**src/rtl/rotate_sequencer_pkg.sv**
```systemverilog
// Shared definitions for the rotate sequencer: default widths and FSM state encoding.
package rotate_sequencer_pkg;

  localparam int WIDTH_DEF = 8;
  localparam int AMT_W_DEF = 3;

  typedef enum logic [1:0] {
    IDLE = 2'd0,
    RUN  = 2'd1,
    DONE = 2'd2
  } state_t;

endpackage

```
**src/rtl/rotate_sequencer_step.sv**
```systemverilog
// Combinational one-step rotator: rotates data by a single bit position.
module rotate_sequencer_step #(
  parameter int WIDTH = 8
) (
  input  logic [WIDTH-1:0] data,
  input  logic             dir,
  output logic [WIDTH-1:0] result
);

  // dir=1: right (bit i takes bit i+1, MSB takes bit 0); dir=0: left
  assign result = dir ? {data[0], data[WIDTH-1:1]}
                      : {data[WIDTH-2:0], data[WIDTH-1]};

endmodule

```
**src/rtl/rotate_sequencer.sv**
```systemverilog
// Multi-cycle rotate: applies in_amount single-bit rotations, one per clock, then presents the result.
module rotate_sequencer
  import rotate_sequencer_pkg::*;
#(
  parameter int WIDTH = WIDTH_DEF,
  parameter int AMT_W = AMT_W_DEF
) (
  input  logic             clk,
  input  logic             rst_n,
  input  logic             in_valid,
  output logic             in_ready,
  input  logic [WIDTH-1:0] in_data,
  input  logic [AMT_W-1:0] in_amount,
  input  logic             in_dir,
  output logic             out_valid,
  input  logic             out_ready,
  output logic [WIDTH-1:0] out_data,
  output logic             out_zero,
  output logic             busy,
  output state_t           state_dbg
);

  // Handshake: a transfer happens on a rising edge where valid && ready.
  // in_ready is high only in IDLE, out_valid only in DONE; out_data/out_zero
  // stay stable while out_valid && !out_ready.

  state_t           state, state_next;
  logic [WIDTH-1:0] work;
  logic [AMT_W-1:0] count;
  logic             dir_q;
  logic [WIDTH-1:0] step_out;

  rotate_sequencer_step #(.WIDTH(WIDTH)) u_step (
    .data   (work),
    .dir    (dir_q),
    .result (step_out)
  );

  always_ff @(posedge clk or negedge rst_n) begin
    if (!rst_n) begin
      state <= IDLE;
    end else begin
      state <= state_next;
    end
  end

  always_comb begin
    state_next = state;
    case (state)
      IDLE: begin
        if (in_valid) begin
          state_next = (in_amount != '0) ? RUN : DONE;
        end
      end
      RUN: begin
        if (count == AMT_W'(1)) begin
          state_next = DONE;
        end
      end
      DONE: begin
        if (out_ready) begin
          state_next = IDLE;
        end
      end
      default: state_next = IDLE;
    endcase
  end

  // Counter is only decremented in RUN, which is entered with a nonzero
  // amount and left when it reaches 1, so it cannot wrap.
  always_ff @(posedge clk or negedge rst_n) begin
    if (!rst_n) begin
      work  <= '0;
      count <= '0;
      dir_q <= 1'b0;
    end else begin
      case (state)
        IDLE: begin
          if (in_valid) begin
            work  <= in_data;
            count <= in_amount;
            dir_q <= in_dir;
          end
        end
        RUN: begin
          work  <= step_out;
          count <= count - AMT_W'(1);
        end
        default: ;
      endcase
    end
  end

  assign in_ready  = (state == IDLE);
  assign out_valid = (state == DONE);
  assign busy      = (state != IDLE);
  assign out_data  = work;
  assign out_zero  = (work == '0);
  assign state_dbg = state;

endmodule

```
**config.mk**
```make
export PLATFORM = ihp-sg13g2
export DESIGN_NAME = rotate_sequencer
export DESIGN_NICKNAME = d
export VERILOG_FILES = /design/src/rtl/rotate_sequencer_pkg.sv /design/src/rtl/rotate_sequencer_step.sv /design/src/rtl/rotate_sequencer.sv
export SDC_FILE = /design/constraint.sdc
export NUM_CORES = 1
export LEC_CHECK = 0
export ABC_AREA = 1
export BUFFER_PORTS_ARGS = -buffer_cell sg13g2_buf_2
export CORE_MARGIN = 22
export CORE_UTILIZATION = 45
export DETAILED_ROUTE_END_ITERATION = 10
export PLACE_DENSITY = 0.7
export SYNTH_ARGS = -nofsm -noshare
export SYNTH_HDL_FRONTEND = slang
export SYNTH_HIERARCHICAL = 1
export SYNTH_SLANG_ARGS = --single-unit
export TNS_END_PERCENT = 30
```
**constraint.sdc**
```tcl
create_clock -name clk -period 2 [get_ports clk]
set_input_delay 0.1 -clock clk [delete_from_list [all_inputs] [get_ports clk]]
set_output_delay 0.1 -clock clk [all_outputs]
set_load 0.1 [all_outputs]
```
==> metrics.cfg, run 1 <==
[run_status]
run_status=completed

[synth]
yosysUniqueCellTypes=20
synth-seq-area-share=0.391
yosys-top-cells-area=dfrbpq_1, nand2_1, nand2_2
avgSynthCellArea_um2=14.7
syn-num-nets=135
yosysWarnings=4
yosys.area.top_type=dfrbpq_1
syn_area_um2=1750
netlist.area_leader.share=0.391
yosys_register_bits=14
synthCells=119

[global_routing]
antenna_found_initial=0
grt_overflow=0
grt_pass1_wl_um=5600
grt_max_degree=9
grt_use_total=0.0455
grt_pass1_vias=891

[cells_and_area]
multiInputGateArea_um2=905
final.fill_count=232
n_antenna_cell=0
post_route_cells_drive_above_1_share=0.461
final_nets=172
regArea_um2=686
syn_to_final_growth_pct=14.3

[clock_network]
clk_pin_slew_worst_paths_ps=80
numCtsBuffers=3
htreeDepth=1
postCtsSetupRepairBufs=0
clock_sinks=14
ctsRootBufferMaster=buf_2
cts_tree=done
clk_path_buf_depth=2
clk_latency_ps=180
hold_buffers=0
cts_resized=0

[detailed_routing]
wl_um=3540
drt_iter0_markers=70
wl_metal2_um=1960
first_pass_iters=4
drc=0
drtAntennaViolNets=0
wl_per_cell_um=23.0
via_count=877
via_per_inst=5.69
dr_wl_metal4_um=49
wl_metal3_um=1530

[placement]
place_congestion=0.479
portBuffers=29
dp_hpwl_um=2850
dp_slack_ps=988

[setup_path]
ff2ff_setup_slack_ps=950
critical_path.endpoint_type=output pin
start_kind=flip-flop
crit_path_max_incr_delay_ps=260
crit_chain=nor4_1 -> and2_1 -> buf_2
timing.rr.end=out_data[5]$_DFFE_PN0P_
crit_slowest_cell=dfrbpq_1
required_ps=1900
cp_max_fo=5
r2r_start=state_dbg[1]$_DFFE_PN0P_
worst-r2r-cell-count=6
critPathKind=flip-flop to output pin
cp.arrival_ps=950

[floorplanning]
dieWidth_um=106
rows=16
fp.coreArea_um2=3740
io_pins=30
die_h_um=106
start_util=0.468
fp.dieArea_um2=11300
nWellTaps=0

[min_path]
whs_path_depth=2
min_path_type=input port to flip-flop
min_from=in_dir
holdPathEnd=dir_q$_DFFE_PN0P_

[sta]
fin_crit_ps=1050
setup_ws_ps=950
relSlewSlack=0.867
setup_viol=0
fmaxAchievable_mhz=952
fin_crit_sh=0.525
fin_setup_tns_ps=0
finClkSkew_ps=2.11
drv_fanout=0
hold_viol_final=0
grt_setup_unrepaired=no
worst_pin_slew_ps=333
slew_viol_final=0

[power]
max-vdd-ir-drop_mv=6.51
power_per_cell_area_nw_per_um2=960
leakage_nw=119

[run]
cap_viol_max_count=0

-- cell type report --
cell class	count	share of cell area
Sequential cell	14	0.342
Clock buffer	3	0.0136
Inverter	8	0.0389
Multi-Input combinational cell	94	0.452
Timing Repair Buffer	35	0.153
-- synth_stat cells --
| cell | count |
|---|---|
| mux2_1 | 1 |
| inv_1 | 6 |
| nand3b_1 | 1 |
| nand3_1 | 3 |
| nor2_1 | 5 |
| a21oi_1 | 2 |
| buf_4 | 1 |
| inv_4 | 1 |
| buf_16 | 1 |
| nor2_2 | 10 |
| o21ai_1 | 10 |
| dfrbpq_1 | 14 |
| nand2_2 | 18 |
| buf_8 | 1 |
| inv_16 | 1 |
| and2_1 | 1 |
| nand2_1 | 30 |
| nor4_1 | 2 |
| nand2b_1 | 2 |
| a21oi_2 | 9 |
-- worst max-delay path: cells and delay by family, from the launching register on --
kind / cells / cell delay [ps]
simple gates: 2 / 300
buf+inv: 1 / 210
flops: 1 / 260
-- worst max-delay path by stage --
stage                        startpoint                       to  slack [ps]  cells past startpoint
2_1_floorplan  state_dbg[1]$_DFFE_PN0P_                     busy          50                      2
3_3_place_gp   state_dbg[1]$_DFFE_PN0P_  out_data[6]$_DFFE_PN0P_        1030                      6
3_5_place_dp   state_dbg[1]$_DFFE_PN0P_  out_data[5]$_DFFE_PN0P_         990                      6
4_1_cts         out_data[6]$_DFFE_PN0P_                 out_zero         930                      3
5_1_grt        state_dbg[1]$_DFFE_PN0P_  out_data[5]$_DFFE_PN0P_         840                      6
6_report        out_data[6]$_DFFE_PN0P_                 out_zero         950                      3
-- cells in the final DEF, fill, tap and decap left out, types with 5 or more instances in the layout --
cell	synthesis	layout
a21oi_2	9	9
nand2_2	18	18
o21ai_1	10	10
nand2_1	30	30
buf_1	0	6
inv_1	6	6
buf_2	0	32
nor2_2	10	10
nor2_1	5	5
dfrbpq_1	14	14
-- registers in the layout, summed over array words and instances (netlist names) --
signal,count
dir_q,1
out_data,8
count,3
state_dbg,2
-- layer usage --
| metal | up-vias | global-route usage | share of wire |
|---|---|---|---|
| Metal3 | 8 | 0.0695 | 0.43 |
| Metal1 | 461 | - | - |
| Metal5 | - | 0 | 0 |
| Metal4 | 0 | 0 | 0.014 |
| Metal2 | 408 | 0.119 | 0.55 |
-- power breakdown --
part	total, mW	internal [mW]	switching, mW
registers	0.700	0.580	0.120
clock network	0.0899	0.0304	0.0594
logic	1.13	0.300	0.833
total	1.92	0.910	1.01
-- per-stage QoR --
| stage | hold WS (ps) | power (mW) | util | std cells | area [um^2] |
|---|---|---|---|---|---|
| after CTS | 97.6 | 1.94 | 0.535 | 154 | 2000 |
| final | 103 | 1.92 | 0.535 | 154 | 2000 |
| after global placement | 290 | 1.83 | 0.528 | 151 | 1980 |
| after detailed placement | 295 | 1.85 | 0.528 | 151 | 1980 |
| after floorplan | 197 | 1.68 | - | 119 | 1750 |
| after global routing | 104 | 2.03 | 0.535 | 154 | 2000 |
-- cell families after synthesis --
group                  after synthesis  share of synthesized area
multiplexers                         1                     0.0104
AND/OR/NAND/NOR                     72                      0.370
AO/OA/AOI/OAI                       21                      0.137
buffers and inverters               11                     0.0921
flip-flops                          14                      0.391
Note: power is estimated with default switching activity, not from simulation.
==> inputs of run 2 (changes only) <==
- clock period: 2 -> 1.1 ns (I/O delays scaled with it)
==> metrics.cfg, run 2 (same netlist as run 1, synthesis figures left out) <==
[detailed_routing]
via_count=844
wl_metal2_um=2080
drt_iter0_markers=74
via_per_inst=5.41
wl_um=3540
wl_per_cell_um=22.7
wl_metal3_um=1430
dr_wl_metal4_um=34
first_pass_iters=4
drc=0
drtAntennaViolNets=0

[setup_path]
timing.rr.end=out_data[6]$_DFFE_PN0P_
critical_path_buf_inv_count=1
critPathKind=flip-flop to output pin
worst-r2r-cell-count=6
crit_chain=nor4_1 -> and2_1 -> buf_2
r2r_start=state_dbg[1]$_DFFE_PN0P_
ff2ff_setup_slack_ps=200
start_kind=flip-flop
crit_path_max_incr_delay_ps=250
required_ps=1040
worst_path_dominant_cell_family=simple AND/OR/NAND/NOR gates
cp.arrival_ps=940
cp_max_fo=5
crit_slowest_cell=dfrbpq_1
critical_path.endpoint_type=output pin

[floorplanning]
rows=16
fp.coreArea_um2=3740
dieWidth_um=106
io_pins=30
die_h_um=106
fp.dieArea_um2=11300
nWellTaps=0
start_util=0.468

[global_routing]
grt_overflow=0
antenna_found_initial=0
grt_pass1_wl_um=5450
grt_use_total=0.0457
grt_pass1_vias=883
grt_max_degree=9

[clock_network]
htreeDepth=1
cts_resized=0
hold_buffers=0
postCtsSetupRepairBufs=0
cts_tree=done
clk_path_buf_depth=2
clk_latency_ps=180
clock_sinks=14
clk_pin_slew_worst_paths_ps=80
ctsRootBufferMaster=buf_2
numCtsBuffers=3

[power]
leakage_nw=115
max-vdd-ir-drop_mv=19.0
power_mw=3.58
power_per_cell_area_nw_per_um2=1740

[min_path]
min_from=out_ready
holdPathEnd=state_dbg[1]$_DFFE_PN0P_
whs_path_depth=3
min_path_type=input port to flip-flop

[sta]
fin_crit_ps=993
drv_fanout=0
fmaxAchievable_mhz=1010
grt_setup_unrepaired=no
finClkSkew_ps=1.01
slew_viol_final=0
fin_hold_ws_ps=54.0
worst_pin_slew_ps=249
hold_viol_final=0
setup_ws_ps=107
relSlewSlack=0.901
setup_viol=0
fin_crit_sh=0.903

[placement]
portBuffers=29
dp_slack_ps=235
place_congestion=0.491
dp_hpwl_um=2830
place_area_um2=2030

[cells_and_area]
post_route_cells_drive_above_1_share=0.500
fin_area_um2=2060
most-common-layout-cells=buf_2, nand2_1, nand2_2
final_util=0.551
multiInputGateArea_um2=913
largest_register_ffs=8
final.fill_count=229
syn_to_final_growth_pct=17.7
final_nets=173
n_antenna_cell=0
regArea_um2=689
final_common_cell=buf_2

[run]
cap_viol_max_count=0

[run_status]
run_status=completed

==> run 2: cell count changes in the layout (fill, tap and decap cells not counted), sizes merged <==
cell / previous run / this run
buf: 38 / 40
==> run 2: through the flow <==
stage / TNS (ps) / std cells
finish: 0 / 156
global route: 0 / 156
CTS: 0 / 156
detailed placement: 0 / 152
global placement: 0 / 152
floorplan: -55.2 / 119
==> run 2: how the worst max path moves through the flow <==
stage | start | end | slack, ps | depth (start not counted)
4_1_cts | out_data[2]$_DFFE_PN0P_ | out_zero | 80 | 3
3_5_place_dp | state_dbg[1]$_DFFE_PN0P_ | out_data[6]$_DFFE_PN0P_ | 230 | 6
5_1_grt | out_data[6]$_DFFE_PN0P_ | out_zero | 20 | 3
6_report | out_data[3]$_DFFE_PN0P_ | out_zero | 110 | 3
2_1_floorplan | state_dbg[1]$_DFFE_PN0P_ | dir_q$_DFFE_PN0P_ | -30 | 3
3_3_place_gp | state_dbg[0]$_DFFE_PN0P_ | out_data[0]$_DFFE_PN0P_ | 260 | 5
==> run 2: cell type report <==
cell class,count,area share
inverters,8,0.0387
flip-flops and latches,14,0.334
multi-input cells,94,0.442
clock buffers,4,0.0167
repair buffers,36,0.168
==> run 2: layer usage <==
layer / track usage / part of all wire
Metal2: 0.129 / 0.59
Metal3: 0.0633 / 0.40
Metal4: 0 / 0.0096
Metal5: 0 / 0
==> run 2: worst register-to-register path, stage delays in order, from the launching register on <==
cell and delay (ps):
dfrbpq_2 230, inv_4 40, nand2_1 160, nand2_2 140
buf_8 130, nor2_2 40, a21oi_2 50
==> run 2: report_power, final <==
part           internal (mW)  switching (mW)
sequential              1.06           0.232
clock                 0.0651           0.104
combinational          0.605            1.52
total                   1.73            1.85
==> inputs of run 3 (changes only) <==
- CORE_AREA: unset -> 22 22 85 88
- CORE_MARGIN: 22 -> unset
- CORE_UTILIZATION: 45 -> unset
- DIE_AREA: unset -> 0 0 107 110
- PLACE_DENSITY: 0.7 -> unset
- SYNTH_HIERARCHICAL: 1 -> unset
==> metrics.cfg, run 3 <==
[run_status]
run_status=completed

[sta]
fmaxAchievable_mhz=999
fin_setup_tns_ps=0
slew_viol_final=0
fin_crit_ps=1000
hold_viol_final=0
grt_setup_unrepaired=no
fin_crit_sh=0.910
relSlewSlack=0.913
finClkSkew_ps=7.65
drv_fanout=0
setup_viol=0
worst_pin_slew_ps=219

[clock_network]
cts_tree=done
postCtsSetupRepairBufs=0
clock_sinks=14
numCtsBuffers=3
cts_resized=0
hold_buffers=0
clk_pin_slew_worst_paths_ps=90
htreeDepth=1
clk_path_buf_depth=2
ctsRootBufferMaster=buf_2
clk_latency_ps=180

[global_routing]
grt_max_degree=9
grt_overflow=0
antenna_found_initial=0
grt_pass1_wl_um=5570
grt_use_total=0.0432
grt_pass1_vias=936

[setup_path]
crit_path_max_incr_delay_ps=210
critical_path.endpoint_type=output pin
critical_path_buf_inv_count=2
worst_path_dominant_cell_family=simple AND/OR/NAND/NOR gates
cp_max_fo=3
worst-r2r-cell-count=6
worstSetupEndpoint=out_zero
crit_slowest_cell=dfrbpq_2
ff2ff_setup_slack_ps=170
start_kind=flip-flop
required_ps=1040
r2r_start=state_dbg[1]$_DFFE_PN0P_
worstSetupStartpoint=out_data[0]$_DFFE_PN0P_
crit_chain=inv_1 -> nand4_1 -> nor3_2 -> buf_4
crit_cells=4
critPathKind=flip-flop to output pin
timing.rr.end=out_data[3]$_DFFE_PN0P_
cp.arrival_ps=950

[floorplanning]
io_pins=30
fp.dieArea_um2=11800
nWellTaps=0
start_util=0.385
fp.coreArea_um2=4040
die_h_um=110
dieWidth_um=107
rows=17

[detailed_routing]
wl_per_cell_um=21.6
routed.top_layer=Metal4
via_count=880
wl_metal3_um=1740
wl_um=3520
dr_wl_metal4_um=64
via_per_inst=5.40
first_pass_iters=4
drt_iter0_markers=75
wl_metal2_um=1710
drc=0
drtAntennaViolNets=0

[cells_and_area]
largest_register_ffs=8
most-common-layout-cells=buf_2, nand2_1, a21oi_1
final_common_cell=buf_2
syn_to_final_growth_pct=24.0
final_cells=163
post_route_cells_drive_above_1_share=0.301
final_util=0.477
n_antenna_cell=0
final_nets=180

[placement]
dp_cells=159
dp_hpwl_um=2920
place_congestion=0.527
portBuffers=29

[synth]
netlist.area_leader.share=0.441
yosysUniqueCellTypes=14
synthCells=126
yosysMostFrequentCell=nand2_1
syn-num-nets=142
yosys.area.top_type=dfrbpq_1
syn_area_um2=1550
yosysWarnings=1
avgSynthCellArea_um2=12.3
synth-seq-area-share=0.441
yosys_most_used_dff=dfrbpq_1
yosys_register_bits=14
yosys-top-cells-area=dfrbpq_1, a21oi_1, nand2_1
synth_commonest_cells=nand2_1, a21oi_1, nor2_1

[power]
leakage_nw=138
power_per_cell_area_nw_per_um2=1670
max-vdd-ir-drop_mv=18.9

[min_path]
min_path_type=input port to flip-flop
whs_path_depth=3

[run]
cap_viol_max_count=0

[run 3: power breakdown]
group | internal [mW] | switching (mW) | total [mW]
clock | 0.0653 | 0.110 | 0.175
sequential | 1.07 | 0.133 | 1.20
combinational | 0.450 | 1.40 | 1.85
[run 3: how the worst min path moves through the flow]
stage	start	end	slack [ps]
global route	in_dir	dir_q$_DFFE_PN0P_	30
finish	in_dir	dir_q$_DFFE_PN0P_	40
global placement	in_dir	dir_q$_DFFE_PN0P_	240
floorplan	rst_n	count[0]$_DFFE_PN0P_	150
CTS	in_dir	dir_q$_DFFE_PN0P_	40
detailed placement	in_dir	dir_q$_DFFE_PN0P_	240
[run 3: layout make-up]
type                    instances  area (um^2)
fillers                       267         2110
multi-input cells              89          738
flip-flops and latches         14          702
clock buffers                   4         34.5
repair buffers                 37          345
inverters                      19          109
[run 3: logic make-up (layout without fill, tap and decap cells)]
group / count (synthesis) / after routing / share of synthesized area
AO/OA/AOI/OAI: 26 / 26 / 0.152
AND/OR/NAND/NOR: 63 / 63 / 0.316
flip-flops: 14 / 14 / 0.441
buffers and inverters: 23 / 60 / 0.0910
[run 3: worst min-delay path, stage by stage]
cell and delay (ps):
buf_2 60, nor2_1 60, a21oi_1 30
[run 3: per-layer routing]
metal | vias up | GRT usage
Metal3 | 18 | 0.0761
Metal5 | - | 0
Metal4 | 0 | 0
Metal2 | 378 | 0.0989
Metal1 | 484 | -
[run 3: metrics by stage]
stage | total power, mW | hold WS [ps] | cell area, um^2 | worst slack, ps
3_3_place_gp | 3.05 | 240 | 1890 | 221
5_1_grt | 3.43 | 34.2 | 1930 | 41.7
6_report | 3.23 | 38.6 | 1930 | 99.0
4_1_cts | 3.25 | 39.1 | 1920 | 56.7
3_5_place_dp | 3.08 | 241 | 1890 | 188
2_1_floorplan | 2.63 | 152 | 1580 | -58.7
